<file path="src/rtl/clock_setup_ctrl_if.sv">
// Button inputs and counter-control outputs of the clock setup sequencer.
// The master modport is the side that drives the buttons and watches the controls.
interface clock_setup_ctrl_if;
  logic       btn_mode;
  logic       btn_up;
  logic       btn_down;
  logic       display;
  logic [5:0] setup_n;
  logic [2:0] field_sel;
  logic       inc_dec;
  logic       tick;
  logic       blink;

  modport master (
    output btn_mode, btn_up, btn_down,
    input  display, setup_n, field_sel, inc_dec, tick, blink
  );

  modport slave (
    input  btn_mode, btn_up, btn_down,
    output display, setup_n, field_sel, inc_dec, tick, blink
  );
endinterface

</file>
<file path="src/rtl/clock_setup_ctrl.sv">
// Front-panel sequencer for the century clock's time-field counters.
// Steps through RUN and the six SET states on mode presses, turns up/down
// presses into single-cycle adjust ticks with press-and-hold auto-repeat,
// falls back to RUN after an idle timeout and blinks the edited field.
module clock_setup_ctrl #(
  parameter int HOLD_DELAY    = 25_000_000,
  parameter int REPEAT_PERIOD = 5_000_000,
  parameter int TIMEOUT       = 500_000_000,
  parameter int BLINK_HALF    = 12_500_000
) (
  input logic          clk,
  input logic          rst_n,
  clock_setup_ctrl_if.slave bus
);

  localparam int RPT_MAX = (HOLD_DELAY > REPEAT_PERIOD) ? HOLD_DELAY : REPEAT_PERIOD;
  localparam int RW      = $clog2(RPT_MAX);
  localparam int TW      = $clog2(TIMEOUT);
  localparam int BW      = (BLINK_HALF > 1) ? $clog2(BLINK_HALF) : 1;

  localparam logic [RW-1:0] HOLD_LAST  = RW'(HOLD_DELAY - 1);
  localparam logic [RW-1:0] RPT_LAST   = RW'(REPEAT_PERIOD - 1);
  localparam logic [TW-1:0] TMO_LAST   = TW'(TIMEOUT - 1);
  localparam logic [BW-1:0] BLINK_LAST = BW'(BLINK_HALF - 1);

  typedef enum logic [2:0] {
    RUN      = 3'd0,
    SET_SEC  = 3'd1,
    SET_MIN  = 3'd2,
    SET_HOUR = 3'd3,
    SET_DAY  = 3'd4,
    SET_MON  = 3'd5,
    SET_YEAR = 3'd6
  } state_t;

  state_t        state, nxt_state;
  logic          mode_q, up_q, down_q;
  logic          act_up, act_down, repeating;
  logic [RW-1:0] rep_cnt;
  logic [TW-1:0] tmo_cnt;
  logic [BW-1:0] blink_cnt;

  logic mode_rise, up_rise, down_rise;
  logic in_set, tmo_hit, both;
  logic press_up, press_down, hold_up, hold_down;
  logic rep_last, abort, tick_nxt;

  // Mode button walks the fields in order and wraps back to RUN.
  function automatic state_t advance(input state_t s);
    case (s)
      RUN:      return SET_SEC;
      SET_SEC:  return SET_MIN;
      SET_MIN:  return SET_HOUR;
      SET_HOUR: return SET_DAY;
      SET_DAY:  return SET_MON;
      SET_MON:  return SET_YEAR;
      default:  return RUN;
    endcase
  endfunction

  // Active-low enable for the counter being edited; none in RUN.
  function automatic logic [5:0] field_enable_n(input state_t s);
    case (s)
      SET_SEC:  return 6'b111110;
      SET_MIN:  return 6'b111101;
      SET_HOUR: return 6'b111011;
      SET_DAY:  return 6'b110111;
      SET_MON:  return 6'b101111;
      SET_YEAR: return 6'b011111;
      default:  return 6'b111111;
    endcase
  endfunction

  // Edge detection, press/hold qualification and next-state selection.
  always_comb begin
    mode_rise  = bus.btn_mode & ~mode_q;
    up_rise    = bus.btn_up   & ~up_q;
    down_rise  = bus.btn_down & ~down_q;
    in_set     = (state != RUN);
    tmo_hit    = in_set && (tmo_cnt == TMO_LAST);
    both       = bus.btn_up & bus.btn_down;
    press_up   = up_rise   & ~bus.btn_down;
    press_down = down_rise & ~bus.btn_up;
    hold_up    = act_up   & bus.btn_up   & ~bus.btn_down;
    hold_down  = act_down & bus.btn_down & ~bus.btn_up;
    // First repeat waits the long hold delay, later ones the shorter period.
    rep_last   = repeating ? (rep_cnt == RPT_LAST) : (rep_cnt == HOLD_LAST);
    // Mode presses and timeouts take priority over any adjust activity.
    abort      = ~in_set | mode_rise | tmo_hit | both;
    tick_nxt   = ~abort & (press_up | press_down | ((hold_up | hold_down) & rep_last));
    if (mode_rise)    nxt_state = advance(state);
    else if (tmo_hit) nxt_state = RUN;
    else              nxt_state = state;
  end

  // Sequencer state, counters and all registered outputs.
  always_ff @(posedge clk or negedge rst_n) begin
    if (!rst_n) begin
      state         <= RUN;
      mode_q        <= 1'b0;
      up_q          <= 1'b0;
      down_q        <= 1'b0;
      act_up        <= 1'b0;
      act_down      <= 1'b0;
      repeating     <= 1'b0;
      rep_cnt       <= '0;
      tmo_cnt       <= '0;
      blink_cnt     <= '0;
      bus.display   <= 1'b0;
      bus.setup_n   <= 6'b111111;
      bus.field_sel <= 3'd0;
      bus.tick      <= 1'b0;
      bus.inc_dec   <= 1'b1;
      bus.blink     <= 1'b0;
    end else begin
      mode_q        <= bus.btn_mode;
      up_q          <= bus.btn_up;
      down_q        <= bus.btn_down;
      state         <= nxt_state;
      bus.display   <= (nxt_state != RUN);
      bus.setup_n   <= field_enable_n(nxt_state);
      bus.field_sel <= nxt_state;
      bus.tick      <= tick_nxt;

      // Adjust: press gives an immediate tick, holding gives auto-repeat.
      if (abort) begin
        act_up    <= 1'b0;
        act_down  <= 1'b0;
        repeating <= 1'b0;
        rep_cnt   <= '0;
      end else if (press_up || press_down) begin
        bus.inc_dec <= press_up;
        act_up      <= press_up;
        act_down    <= press_down;
        repeating   <= 1'b0;
        rep_cnt     <= '0;
      end else if (hold_up || hold_down) begin
        if (rep_last) begin
          bus.inc_dec <= hold_up;
          repeating   <= 1'b1;
          rep_cnt     <= '0;
        end else begin
          rep_cnt <= rep_cnt + 1'b1;
        end
      end else begin
        act_up    <= 1'b0;
        act_down  <= 1'b0;
        repeating <= 1'b0;
        rep_cnt   <= '0;
      end

      // Inactivity timer: any user action restarts it, RUN keeps it idle.
      if (!in_set || mode_rise || tmo_hit || tick_nxt) tmo_cnt <= '0;
      else                                            tmo_cnt <= tmo_cnt + 1'b1;

      // Blink restarts visible on every field change and is dark in RUN.
      if (nxt_state != state) begin
        bus.blink <= (nxt_state != RUN);
        blink_cnt <= '0;
      end else if (!in_set) begin
        bus.blink <= 1'b0;
        blink_cnt <= '0;
      end else if (blink_cnt == BLINK_LAST) begin
        bus.blink <= ~bus.blink;
        blink_cnt <= '0;
      end else begin
        blink_cnt <= blink_cnt + 1'b1;
      end
    end
  end

endmodule

</file>
<file path="src/flat_wrapper.sv">
// flat-port wrapper written by rule: the top's interface ports become plain ports
module clock_setup_ctrl_flat 
#(
  parameter int HOLD_DELAY    = 25_000_000,
  parameter int REPEAT_PERIOD = 5_000_000,
  parameter int TIMEOUT       = 500_000_000,
  parameter int BLINK_HALF    = 12_500_000
)
  (clk, rst_n, bus_btn_mode, bus_btn_up, bus_btn_down, bus_display, bus_setup_n, bus_field_sel, bus_inc_dec, bus_tick, bus_blink);
  clock_setup_ctrl_if bus_i ();
  input logic clk;
  input logic rst_n;
  input wire logic [$bits(bus_i.btn_mode)-1:0] bus_btn_mode;
  input wire logic [$bits(bus_i.btn_up)-1:0] bus_btn_up;
  input wire logic [$bits(bus_i.btn_down)-1:0] bus_btn_down;
  output wire logic [$bits(bus_i.display)-1:0] bus_display;
  output wire logic [$bits(bus_i.setup_n)-1:0] bus_setup_n;
  output wire logic [$bits(bus_i.field_sel)-1:0] bus_field_sel;
  output wire logic [$bits(bus_i.inc_dec)-1:0] bus_inc_dec;
  output wire logic [$bits(bus_i.tick)-1:0] bus_tick;
  output wire logic [$bits(bus_i.blink)-1:0] bus_blink;
  assign bus_i.btn_mode = bus_btn_mode;
  assign bus_i.btn_up = bus_btn_up;
  assign bus_i.btn_down = bus_btn_down;
  assign bus_display = bus_i.display;
  assign bus_setup_n = bus_i.setup_n;
  assign bus_field_sel = bus_i.field_sel;
  assign bus_inc_dec = bus_i.inc_dec;
  assign bus_tick = bus_i.tick;
  assign bus_blink = bus_i.blink;
  clock_setup_ctrl #(.HOLD_DELAY(HOLD_DELAY), .REPEAT_PERIOD(REPEAT_PERIOD), .TIMEOUT(TIMEOUT), .BLINK_HALF(BLINK_HALF)) u_core (.clk(clk), .rst_n(rst_n), .bus(bus_i));
endmodule
</file>
<file path="config.mk">
export PLATFORM = asap7
export DESIGN_NAME = clock_setup_ctrl_flat
export DESIGN_NICKNAME = d
export VERILOG_FILES = /design/src/rtl/clock_setup_ctrl_if.sv /design/src/rtl/clock_setup_ctrl.sv /design/src/flat_wrapper.sv
export SDC_FILE = /design/constraint.sdc
export NUM_CORES = 1
export LEC_CHECK = 0
export ABC_CLOCK_PERIOD_IN_PS = 1550
export BUFFER_PORTS_ARGS = -buffer_cell BUFx4_ASAP7_75t_R
export CAP_MARGIN = 20
export CORE_MARGIN = 1
export CORE_UTILIZATION = 55
export CORNER = WC
export CTS_CLUSTER_DIAMETER = 30
export DETAILED_ROUTE_END_ITERATION = 10
export MAX_ROUTING_LAYER = M5
export PLACE_DENSITY = 0.71
export REMOVE_ABC_BUFFERS = 1
export SYNTH_ARGS = -nofsm -noshare
export SYNTH_HDL_FRONTEND = slang
export SYNTH_SLANG_ARGS = --single-unit
</file>
<file path="constraint.sdc">
# times in ps, capacitances in fF
create_clock -name clk -period 1550 [get_ports clk]
set_input_delay 77.5 -clock clk [delete_from_list [all_inputs] [get_ports clk]]
set_output_delay 77.5 -clock clk [all_outputs]
set_load 0.5 [all_outputs]
</file>
==> results of run 1 <==
how the worst min path moves through the flow:
stage / end / slack (ps)
floorplan: u_core.bus.inc_dec$_DFFE_PN1P_ / 35
global placement: u_core.blink_cnt[23]$_DFF_PN0_ / 95
detailed placement: u_core.blink_cnt[23]$_DFF_PN0_ / 95
CTS: u_core.mode_q$_DFF_PN0_ / 13
global route: u_core.mode_q$_DFF_PN0_ / 8
finish: u_core.mode_q$_DFF_PN0_ / 16
layout make-up:
| class | count | area [um^2] |
|---|---|---|
| Tap cell | 82 | 2.39 |
| Inverter | 35 | 1.53 |
| Fill cell | 675 | 45.3 |
| Multi-Input combinational cell | 308 | 30.7 |
| Clock inverter | 3 | 0.233 |
| Clock buffer | 13 | 1.68 |
| Sequential cell | 97 | 36.8 |
| Tie cell | 97 | 4.24 |
| Timing Repair Buffer | 22 | 2.10 |
state kept, by name, indices dropped and copies added, names as in the netlist:
name,count
u_core.act_up,1
u_core.tmo_cnt,29
u_core.down_q,1
u_core.bus.inc_dec,1
u_core.mode_q,1
u_core.act_down,1
u_core.bus.setup_n,6
u_core.up_q,1
u_core.bus.blink,1
u_core.repeating,1
u_core.bus.field_sel,3
u_core.bus.display,1
u_core.bus.tick,1
u_core.rep_cnt,25
u_core.blink_cnt,24
critical path, stage by stage, from the launching register on:
cell and delay (ps):
DFFASRHQNx1 123, OR4x1 89, NOR2x1 32, AND4x1 90, AOI211x1 58, AND4x1 116, OA211x2 112
through the flow:
step / hold slack (ps) / cells
after floorplan: 34.7 / 537
after global placement: 95.0 / 638
after detailed placement: 95.2 / 638
after CTS: 12.8 / 657
after global routing: 7.90 / 657
final: 16.3 / 657
placed cells by master (no fill, tap or decap), types with 4 or more instances in the layout:
cell type / Yosys / routed
INVx1: 35 / 35
NAND2x1: 45 / 45
BUFx4: 0 / 26
XOR2x2: 15 / 15
OR4x1: 21 / 21
OR3x1: 29 / 29
OR2x4: 4 / 4
BUFx2: 16 / 5
AND5x1: 6 / 6
NOR2x1: 12 / 12
TIEHIx1: 1 / 97
AND4x1: 9 / 9
OAI21x1: 16 / 16
AND2x2: 23 / 23
AND3x1: 65 / 65
DFFASRHQNx1: 97 / 97
NAND3x1: 4 / 4
AO21x1: 10 / 10
OR2x2: 22 / 22
power by group:
group | switching (mW) | internal [mW] | total (mW)
sequential | 0.00374 | 0.0401 | 0.0440
clock | 0.0188 | 0.0165 | 0.0353
combinational | 0.0115 | 0.00962 | 0.0217
cell families (layout without fill, tap and decap cells):
| group | after synthesis | in the layout | share of synthesized area, % |
|---|---|---|---|
| buffers and inverters | 53 | 73 | 4.24 |
| AO/OA/AOI/OAI | 42 | 42 | 6.88 |
| flip-flops | 97 | 97 | 52.1 |
| XOR/XNOR | 18 | 18 | 4.09 |
| other | 1 | 97 | 0.0620 |
| AND/OR/NAND/NOR | 248 | 248 | 32.6 |
per-layer routing:
| layer | wire, um | GRT usage (%) | vias to the layer above |
|---|---|---|---|
| M1 | - | - | 1695 |
| M5 | 24 | 2.64 | 0 |
| M4 | 53 | 1.48 | 23 |
| M2 | 450 | 18.3 | 2506 |
| M6 | 0 | - | 0 |
| M3 | 550 | 15.5 | 156 |
| M7 | 0 | - | - |
==> summary.md, run 1 <==
| Metric | Value |
|---|---|
| Arr. time, crit path | 722 ps |
| CTS Hold Bufs | 3 |
| Crit end category | flip-flop |
| Outcome | finished, final reports clean |
| Post-Place Cell Area | 77.6 um^2 |
| Root buf cell | BUFx4 |
| Die W | 13.3 um |
| Reg2reg start | u_core.tmo_cnt[0]$_DFF_PN0_ |
| Overflow after GRT | 0 |
| Ys Warns | 1 |
| Fin. max-slew vios | 0 |
| DR vias | 4380 |
| Vias/cell | 6.67 |
| Place WS | 926 ps |
| RSZ-0062 raised after global routing | false |
| Post-cts resize count | 0 |
| Top-area cell type share of the netlist area | 52.1% |
| Iteration-0 DRC Markers | 81 |
| Core ar. | 125 um^2 |
| Flop2flop setup slack | 916 ps |
| Setup Buffers After CTS | 0 |
| Clk buf depth | 2 |
| TritonRoute pass-1 iters | 6 |
| Seq cells post-synth | 97 |
| I/O pins | 18 |
| Ant diodes | 0 |
| CTS tree | done |
| Pin count of the biggest net entering global routing | 67 |
| CTS Buf Count | 9 |
| WL per Instance | 1.64 um |
| Antenna-violating nets left | 0 |
| Post-synth top cells | DFFASRHQNx1, AND3x1, NAND2x1, INVx1, OR3x1 |
| Final net count | 575 |
| Pwr/cell area | 1270 mW/mm^2 |
| DP Wirelength | 745 um |
| Drt total wl | 1080 um |
| CP startpoint | u_core.tmo_cnt[0]$_DFF_PN0_ |
| R2R cell count | 6 |
| Row count | 41 |
| Clock Latency Late Sink | 95 ps |
| Sequential area share after synthesis | 52.1% |
| Vias in the first global route | 4112 |
| Hold Path Class | primary input to flip-flop |
| Synth cell types | 34 |
| Max cap viols | 0 |
| Largest fanout on the critical path | 25 |
| Maximum resistive drop on vdd | 0.000752 V |
| Count leader, synth | DFFASRHQNx1 |
| Slew HR | 17.2% |
| Clk pin slew, worst setup/hold paths | 42 ps |
| Leak | 748 nW |
| Data required time at the worst endpoint | 1637 ps |
| # setup viols final | 0 |
| Crit path time final | 634 ps |
| Layout cell share with drive strength beyond 1 | 20.2% |
| Gpl congestion | 0.548 |
| PnR worst setup slack | 916 ps |
| Sink Count | 97 |
| Fin Setup TNS | 0 ps |
| Critical path launch point type | flip-flop |
| Largest cells by area after synthesis | DFFASRHQNx1, AND3x1, NAND2x1 |
| Most used DFF post-synth | DFFASRHQNx1 |
| DIE AREA | 178 um^2 |
| Leading area contributor after synthesis | DFFASRHQNx1 |
| Worst Setup EP | u_core.rep_cnt[13]$_DFF_PN0_ |
| Final period util | 40.9% |
| Hold_sp | bus_btn_mode |
| Avg Cell Area, Syn | 0.154 um^2 |
| FFs w/ async S/R, synth | 100% |
| Cell Area, Synth | 70.5 um^2 |
| DIE HEIGHT | 13.3 um |
| Crit Path Class | flip-flop to flip-flop |
| DRC | 0 |
| Fin area | 79.7 um^2 |
| Gate Count Post-Synth | 459 |
| Pwr Total | 101 uW |
| Cell count of the worst hold path | 2 |
| H-tree depth | 3 |
| PortBufs | 17 |
| Worst-margin pin slew | 265 ps |
| GR Util All Layers | 10.1% |
| Area growth syn-to-layout | 13.0% |
| Layout Utilization | 63.8% |
| Clock skew | 7.00 ps |
| Starting Density | 56.5% |
| F_max | 1.58 GHz |
| Worst R2R End | u_core.rep_cnt[13]$_DFF_PN0_ |
| First-pass GRT wire length | 1830 um |
| Final Hold Vio Count | 0 |
Power figures use the tool's default switching activity.
==> run 2, diff against run 1 <==
--- a/config.mk
+++ b/config.mk
@@ -5,7 +5,8 @@
 export SDC_FILE = /design/constraint.sdc
 export NUM_CORES = 1
 export LEC_CHECK = 0
-export ABC_CLOCK_PERIOD_IN_PS = 1550
+export ABC_AREA = 1
+export ABC_CLOCK_PERIOD_IN_PS = 570
 export BUFFER_PORTS_ARGS = -buffer_cell BUFx4_ASAP7_75t_R
 export CAP_MARGIN = 20
 export CORE_MARGIN = 1
@@ -14,7 +15,7 @@
 export CTS_CLUSTER_DIAMETER = 30
 export DETAILED_ROUTE_END_ITERATION = 10
 export MAX_ROUTING_LAYER = M5
-export PLACE_DENSITY = 0.71
+export PLACE_DENSITY = 0.74
 export REMOVE_ABC_BUFFERS = 1
 export SYNTH_ARGS = -nofsm -noshare
 export SYNTH_HDL_FRONTEND = slang
==> constraint.sdc (replaced) <==
# times in ps, capacitances in fF
create_clock -name clk -period 570 [get_ports clk]
set_input_delay 28.5 -clock clk [delete_from_list [all_inputs] [get_ports clk]]
set_output_delay 28.5 -clock clk [all_outputs]
set_load 0.5 [all_outputs]
==> summary.md, run 2 <==
| Metric | Value |
|---|---|
| Final period util | 90.7% |
| Clock Latency Late Sink | 97 ps |
| Top-area cell type share of the netlist area | 44.2% |
| Post-Place Cell Area | 91.3 um^2 |
| Worst-margin pin slew | 143 ps |
| Most frequent cells in the layout | NOR2x1, INVx1, DFFASRHQNx1, TIEHIx1, NAND2x1 |
| Flop2flop setup slack | 53 ps |
| Crit end category | flip-flop |
| I/O pins | 18 |
| Iteration-0 DRC Markers | 107 |
| Most used DFF post-synth | DFFASRHQNx1 |
| XOR/XNOR share of the synthesized area | 7.51% |
| Crit path time final | 517 ps |
| Vias in the first global route | 4827 |
| Overflow after GRT | 0 |
| Arr. time, crit path | 585 ps |
| Compound-gate portion of the synthesized area | 6.78% |
| Outcome | finished, final reports clean |
| Sink Count | 97 |
| Cell Area, Synth | 83.3 um^2 |
| Starting Density | 55.9% |
| GR Util All Layers | 10.4% |
| Fin. max-slew vios | 0 |
| FFs w/ async S/R, synth | 100% |
| Sequential area share after synthesis | 44.2% |
| Seq cells post-synth | 97 |
| PortBufs | 17 |
| Leak | 872 nW |
| Clock power frac | 27.6% |
| Leading area contributor after synthesis | DFFASRHQNx1 |
| Gpl congestion | 0.572 |
| Final Hold Vio Count | 0 |
| Slew HR | 55.2% |
| CTS Buf Count | 9 |
| Layout Utilization | 63.1% |
| Max cap viols | 0 |
| DIE AREA | 205 um^2 |
| Finished Layout Cells | 825 |
| RSZ-0062 raised after global routing | false |
| CTS tree | done |
| Synth cell types | 31 |
| Sw Pwr | 120 uW |
| Largest family of logic cells by synthesized area | simple AND/OR/NAND/NOR gates |
| DRC | 0 |
| Gate power share | 32.6% |
| Post-synth top cells | NOR2x1, INVx1, DFFASRHQNx1, NAND2x1, AND3x1 |
| Top Registers | u_core.tmo_cnt x29, u_core.rep_cnt x25, u_core.blink_cnt x24 |
| TritonRoute pass-1 iters | 4 |
| DP Wirelength | 922 um |
| Max reg flops | 29 |
| Seq pwr share | 39.8% |
| Clock skew | 7.63 ps |
| Final net count | 737 |
| Worst R2R End | u_core.blink_cnt[15]$_DFF_PN0_ |
| Switching Fraction | 38.6% |
| Drt total wl | 1260 um |
| Pin count of the biggest net entering global routing | 48 |
| Hold Path Class | primary input to asynchronous set/reset pin |
| WL per Instance | 1.53 um |
| Critical path launch point type | flip-flop |
| Ant diodes | 0 |
| Post-synthesis simple-gate area fraction | 34.3% |
| Layout cell share with drive strength beyond 1 | 18.1% |
| PnR worst setup slack | 52.8 ps |
| Core ar. | 149 um^2 |
| Reg with most FFs | u_core.tmo_cnt |
| # setup viols final | 0 |
| Root buf cell | BUFx4 |
| Crit Path Class | flip-flop to flip-flop |
| Clk pin slew, worst setup/hold paths | 42 ps |
| Ys Warns | 1 |
| Reg2reg start | u_core.tmo_cnt[0]$_DFF_PN0_ |
| Largest cells by area after synthesis | DFFASRHQNx1, NOR2x1, NAND2x1 |
| Die W | 14.3 um |
| Antenna-violating nets left | 0 |
| Data required time at the worst endpoint | 638 ps |
| Fin Setup TNS | 0 ps |
| Count leader, synth | NOR2x1 |
| Adder-cell share of the synthesized area | 0% |
| F_max | 1.93 GHz |
| Largest fanout on the critical path | 7 |
| Placed cells | 796 |
| Place WS | 60.5 ps |
| DR vias | 5024 |
| Area growth syn-to-layout | 12.9% |
| Avg Cell Area, Syn | 0.140 um^2 |
| Maximum resistive drop on vdd | 0.00131 V |
| DIE HEIGHT | 14.3 um |
| Gate Count Post-Synth | 596 |
| H-tree depth | 3 |
| Most common cell after layout, fill and taps aside | NOR2x1 |
| Fin area | 94.0 um^2 |
| Pwr/cell area | 3290 mW/mm^2 |
| First-pass GRT wire length | 2170 um |
| R2R cell count | 10 |
| Row count | 45 |
| Vias/cell | 6.09 |
| Pint | 189 uW |
| Clk buf depth | 2 |
## run 2: changes by cell type after synthesis, sizes merged, moves of 9 or more
cell | previous run | this run
AND3 | 66 | 42
BUF | 18 | 9
INV | 35 | 109
NAND2 | 45 | 61
NAND3 | 4 | 17
NOR2 | 12 | 120
NOR3 | 1 | 10
OAI21 | 16 | 25
OR2 | 26 | 3
OR3 | 30 | 12
OR4 | 22 | 4
XNOR2 | 3 | 13
XOR2 | 15 | 26
## run 2: power by group through the flow
stage / clock [mW] / combinational (mW) / sequential, mW
3_5_place_dp: 0 / 0.0998 / 0.126
2_1_floorplan: 0 / 0.0722 / 0.126
6_report: 0.0854 / 0.101 / 0.123
3_3_place_gp: 0 / 0.0989 / 0.126
5_1_grt: 0.0913 / 0.107 / 0.124
4_1_cts: 0.0869 / 0.102 / 0.123
## run 2: stage by stage
stage | total power [mW] | hold WS, ps
finish | 0.309 | 10.7
global route | 0.322 | 7.12
CTS | 0.312 | 6.73
detailed placement | 0.226 | 48.1
global placement | 0.225 | 47.9
floorplan | 0.198 | -14.3
## run 2: metal layers
metal	global-route usage [%]	vias to the layer above	wire (um)
M1	-	1996	-
M2	18.2	2858	507
M3	16.4	142	657
M4	1.47	28	69
M5	2.89	0	30
M6	-	0	0
M7	-	-	0
## run 2: worst max path at each step
stage / from / to / slack [ps] / depth (start not counted)
detailed placement: u_core.tmo_cnt[0]$_DFF_PN0_ / u_core.blink_cnt[15]$_DFF_PN0_ / 61 / 10
CTS: u_core.tmo_cnt[0]$_DFF_PN0_ / u_core.blink_cnt[15]$_DFF_PN0_ / 54 / 10
finish: u_core.tmo_cnt[0]$_DFF_PN0_ / u_core.blink_cnt[15]$_DFF_PN0_ / 53 / 10
global route: u_core.tmo_cnt[0]$_DFF_PN0_ / u_core.blink_cnt[15]$_DFF_PN0_ / 30 / 10
global placement: u_core.tmo_cnt[0]$_DFF_PN0_ / u_core.blink_cnt[15]$_DFF_PN0_ / 69 / 10
floorplan: u_core.tmo_cnt[0]$_DFF_PN0_ / u_core.tmo_cnt[0]$_DFF_PN0_ / -34 / 9
## run 2: cells by family after synthesis
family,Yosys count
other,1
DFF,97
AOI/OAI and AO/OA,51
and+or+nand+nor,290
xor gates and xnor gates,39
buffers and inverters,118
## run 2: what timing repair did
action / CTS / global route
setup buffers: 0 / 0
setup endpoints to repair: 0 / 0
hold endpoints to repair: 54 / 0
hold buffers: 15 / 0
## run 2: final cells by class
type	instances	area [um^2]
well taps	90	2.62
fillers	786	55.0
inverters	109	4.86
clock inverters	2	0.146
repair buffers	38	3.50
tie cells	97	4.24
multi-input cells	380	40.4
flip-flops and latches	97	36.8
clock buffers	12	1.40
## run 2: worst max-delay path, stage by stage, from the launching register on
cell         delay [ps]
DFFASRHQNx1         120
NOR2x2               37
NAND2x2              36
NOR2x2               34
NAND2x2              29
OAI21x1              37
NOR2x2               43
NAND2x2              44
BUFx2                51
NOR2x1               19
OA21x2               34
==> run 3, diff against run 2 <==
--- a/config.mk
+++ b/config.mk
@@ -7,15 +7,15 @@
 export LEC_CHECK = 0
 export ABC_AREA = 1
 export ABC_CLOCK_PERIOD_IN_PS = 570
-export BUFFER_PORTS_ARGS = -buffer_cell BUFx4_ASAP7_75t_R
 export CAP_MARGIN = 20
 export CORE_MARGIN = 1
 export CORE_UTILIZATION = 55
 export CORNER = WC
 export CTS_CLUSTER_DIAMETER = 30
 export DETAILED_ROUTE_END_ITERATION = 10
+export DONT_BUFFER_PORTS = 1
 export MAX_ROUTING_LAYER = M5
-export PLACE_DENSITY = 0.74
+export PLACE_DENSITY = 0.73
 export REMOVE_ABC_BUFFERS = 1
 export SYNTH_ARGS = -nofsm -noshare
 export SYNTH_HDL_FRONTEND = slang
==> summary.md, run 3 (synthesis results as in run 2) <==
| Metric | Value |
|---|---|
| CTS tree | done |
| Area growth syn-to-layout | 11.7% |
| Vias/cell | 6.01 |
| WL per Instance | 1.50 um |
| DR vias | 4892 |
| CTS Hold Bufs | 19 |
| GR Util All Layers | 10.3% |
| Largest fanout on the critical path | 18 |
| Crit path time final | 505 ps |
| Placed cells | 780 |
| Crit end category | flip-flop |
| CTS Buf Count | 9 |
| Finished Layout Cells | 814 |
| Sink Count | 97 |
| Crit Path Class | flip-flop to flip-flop |
| DIE HEIGHT | 14.3 um |
| Row count | 45 |
| Max cap viols | 0 |
| Layout cell share with drive strength beyond 1 | 16.9% |
| M4 routed WL | 80 um |
| Fin. max-slew vios | 0 |
| Fin Setup TNS | 0 ps |
| Reg with most FFs | u_core.tmo_cnt |
| RSZ-0062 raised after global routing | false |
| DIE AREA | 205 um^2 |
| DR WL M3 | 628 um |
| I/O pins | 18 |
| PortBufs | 0 |
| Most frequent cells in the layout | NOR2x1, INVx1, DFFASRHQNx1, TIEHIx1, NAND2x1 |
| Data required time at the worst endpoint | 636 ps |
| Most common cell after layout, fill and taps aside | NOR2x1 |
| Fillcell total | 764 |
| Clk pin slew, worst setup/hold paths | 40 ps |
| Clk buf depth | 2 |
| TritonRoute pass-1 iters | 3 |
| Max reg flops | 29 |
| Critical path launch point type | flip-flop |
| Iteration-0 DRC Markers | 85 |
| DP Wirelength | 915 um |
| Final Hold Vio Count | 0 |
| Leak | 850 nW |
| # setup viols final | 0 |
| Clock Latency Late Sink | 97 ps |
| Maximum resistive drop on vdd | 0.00128 V |
| Slew HR | 40.9% |
| F_max | 1.98 GHz |
| Vias in the first global route | 4768 |
| Hold Path Class | primary input to flip-flop |
| Top Registers | u_core.tmo_cnt x29, u_core.rep_cnt x25, u_core.blink_cnt x24 |
| Starting Density | 55.9% |
| Arr. time, crit path | 571 ps |
| Fin area | 93.0 um^2 |
| Drt total wl | 1220 um |
| Pin count of the biggest net entering global routing | 91 |
| Setup Buffers After CTS | 0 |
| Ant diodes | 0 |
| Final net count | 725 |
| Final period util | 88.6% |
| WL M2 | 480 um |
| Post-Place Cell Area | 89.6 um^2 |
| Outcome | finished, final reports clean |
| First-pass GRT wire length | 2130 um |
| Root buf cell | BUFx4 |
| Core ar. | 149 um^2 |
| Clock skew | 8.04 ps |
| Worst-margin pin slew | 189 ps |
| H-tree depth | 3 |
| DRC | 0 |
| Overflow after GRT | 0 |
| Gpl congestion | 0.587 |
| Die W | 14.3 um |
| Antenna-violating nets left | 0 |
| Pwr/cell area | 3290 mW/mm^2 |
run 3: changes by cell type in the layout (fill, tap and decap cells not counted), sizes merged:
cell	before	now
INV	111	112
BUF	50	38
run 3: path summary, 6_finish.rpt:
kind	depth (start not counted)	to	slack [ps]	from
worst max-delay path	10	u_core.tmo_cnt[17]$_DFF_PN0_	65	u_core.tmo_cnt[0]$_DFF_PN0_
worst min-delay path	6	u_core.bus.inc_dec$_DFFE_PN1P_	6	bus_btn_up
worst max register to register	10	u_core.tmo_cnt[17]$_DFF_PN0_	65	u_core.tmo_cnt[0]$_DFF_PN0_
worst min register to register	1	u_core.act_down$_DFFE_PN0P_	83	u_core.act_down$_DFFE_PN0P_
max in group asynchronous	5	u_core.rep_cnt[23]$_DFF_PN0_	451	rst_n
min in group asynchronous	5	u_core.bus.setup_n[4]$_DFF_PN1_	35	rst_n
run 3: report_power, final:
part	internal [mW]	leakage [nW]	switching, mW
registers	0.115	188	0.00826
clock network	0.0406	30.9	0.0507
logic	0.0296	631	0.0617
total	0.185	850	0.121
run 3: final cells by class:
cell class                      count  area [um^2]  area share (%)
Clock buffer                       12         1.50            1.61
Clock inverter                      3        0.262           0.282
Inverter                          109         4.86            5.22
Multi-Input combinational cell    380         40.4            43.5
Sequential cell                    97         36.8            39.5
Tap cell                           90         2.62            2.82
Tie cell                           97         4.24            4.56
Timing Repair Buffer               26         2.29            2.46
run 3: worst max-delay path: stages (launching register included):
cell and delay, ps:
DFFASRHQNx1 125, NOR2x2 35, NAND2x2 26, NOR2x2 32, NAND2x2 22, OAI21x1 49
NOR3x2 49, INVx2 30, OAI21x1 27, BUFx6f 48, NOR2x1 22
run 3: routing by layer:
metal | GRT usage, % | part of all wire [%] | up-vias
M1 | - | - | 1973
M2 | 18.1 | 39 | 2713
M3 | 16.2 | 51 | 180
M4 | 1.49 | 6.6 | 26
M5 | 2.67 | 2.5 | 0
M6 | - | 0 | 0
M7 | - | 0 | -
run 3: stage by stage:
| stage | power [mW] | utilization [%] | hold slack [ps] | setup WS (ps) |
|---|---|---|---|---|
| after global placement | 0.212 | 60.2 | -0.388 | 81.8 |
| after CTS | 0.309 | 62.4 | 3.05 | 63.9 |
| after detailed placement | 0.213 | 60.2 | 3.41 | 68.8 |
| after global routing | 0.319 | 62.4 | 1.58 | 40.2 |
| final | 0.306 | 62.4 | 5.92 | 65.0 |
| after floorplan | 0.198 | - | -14.3 | -33.5 |
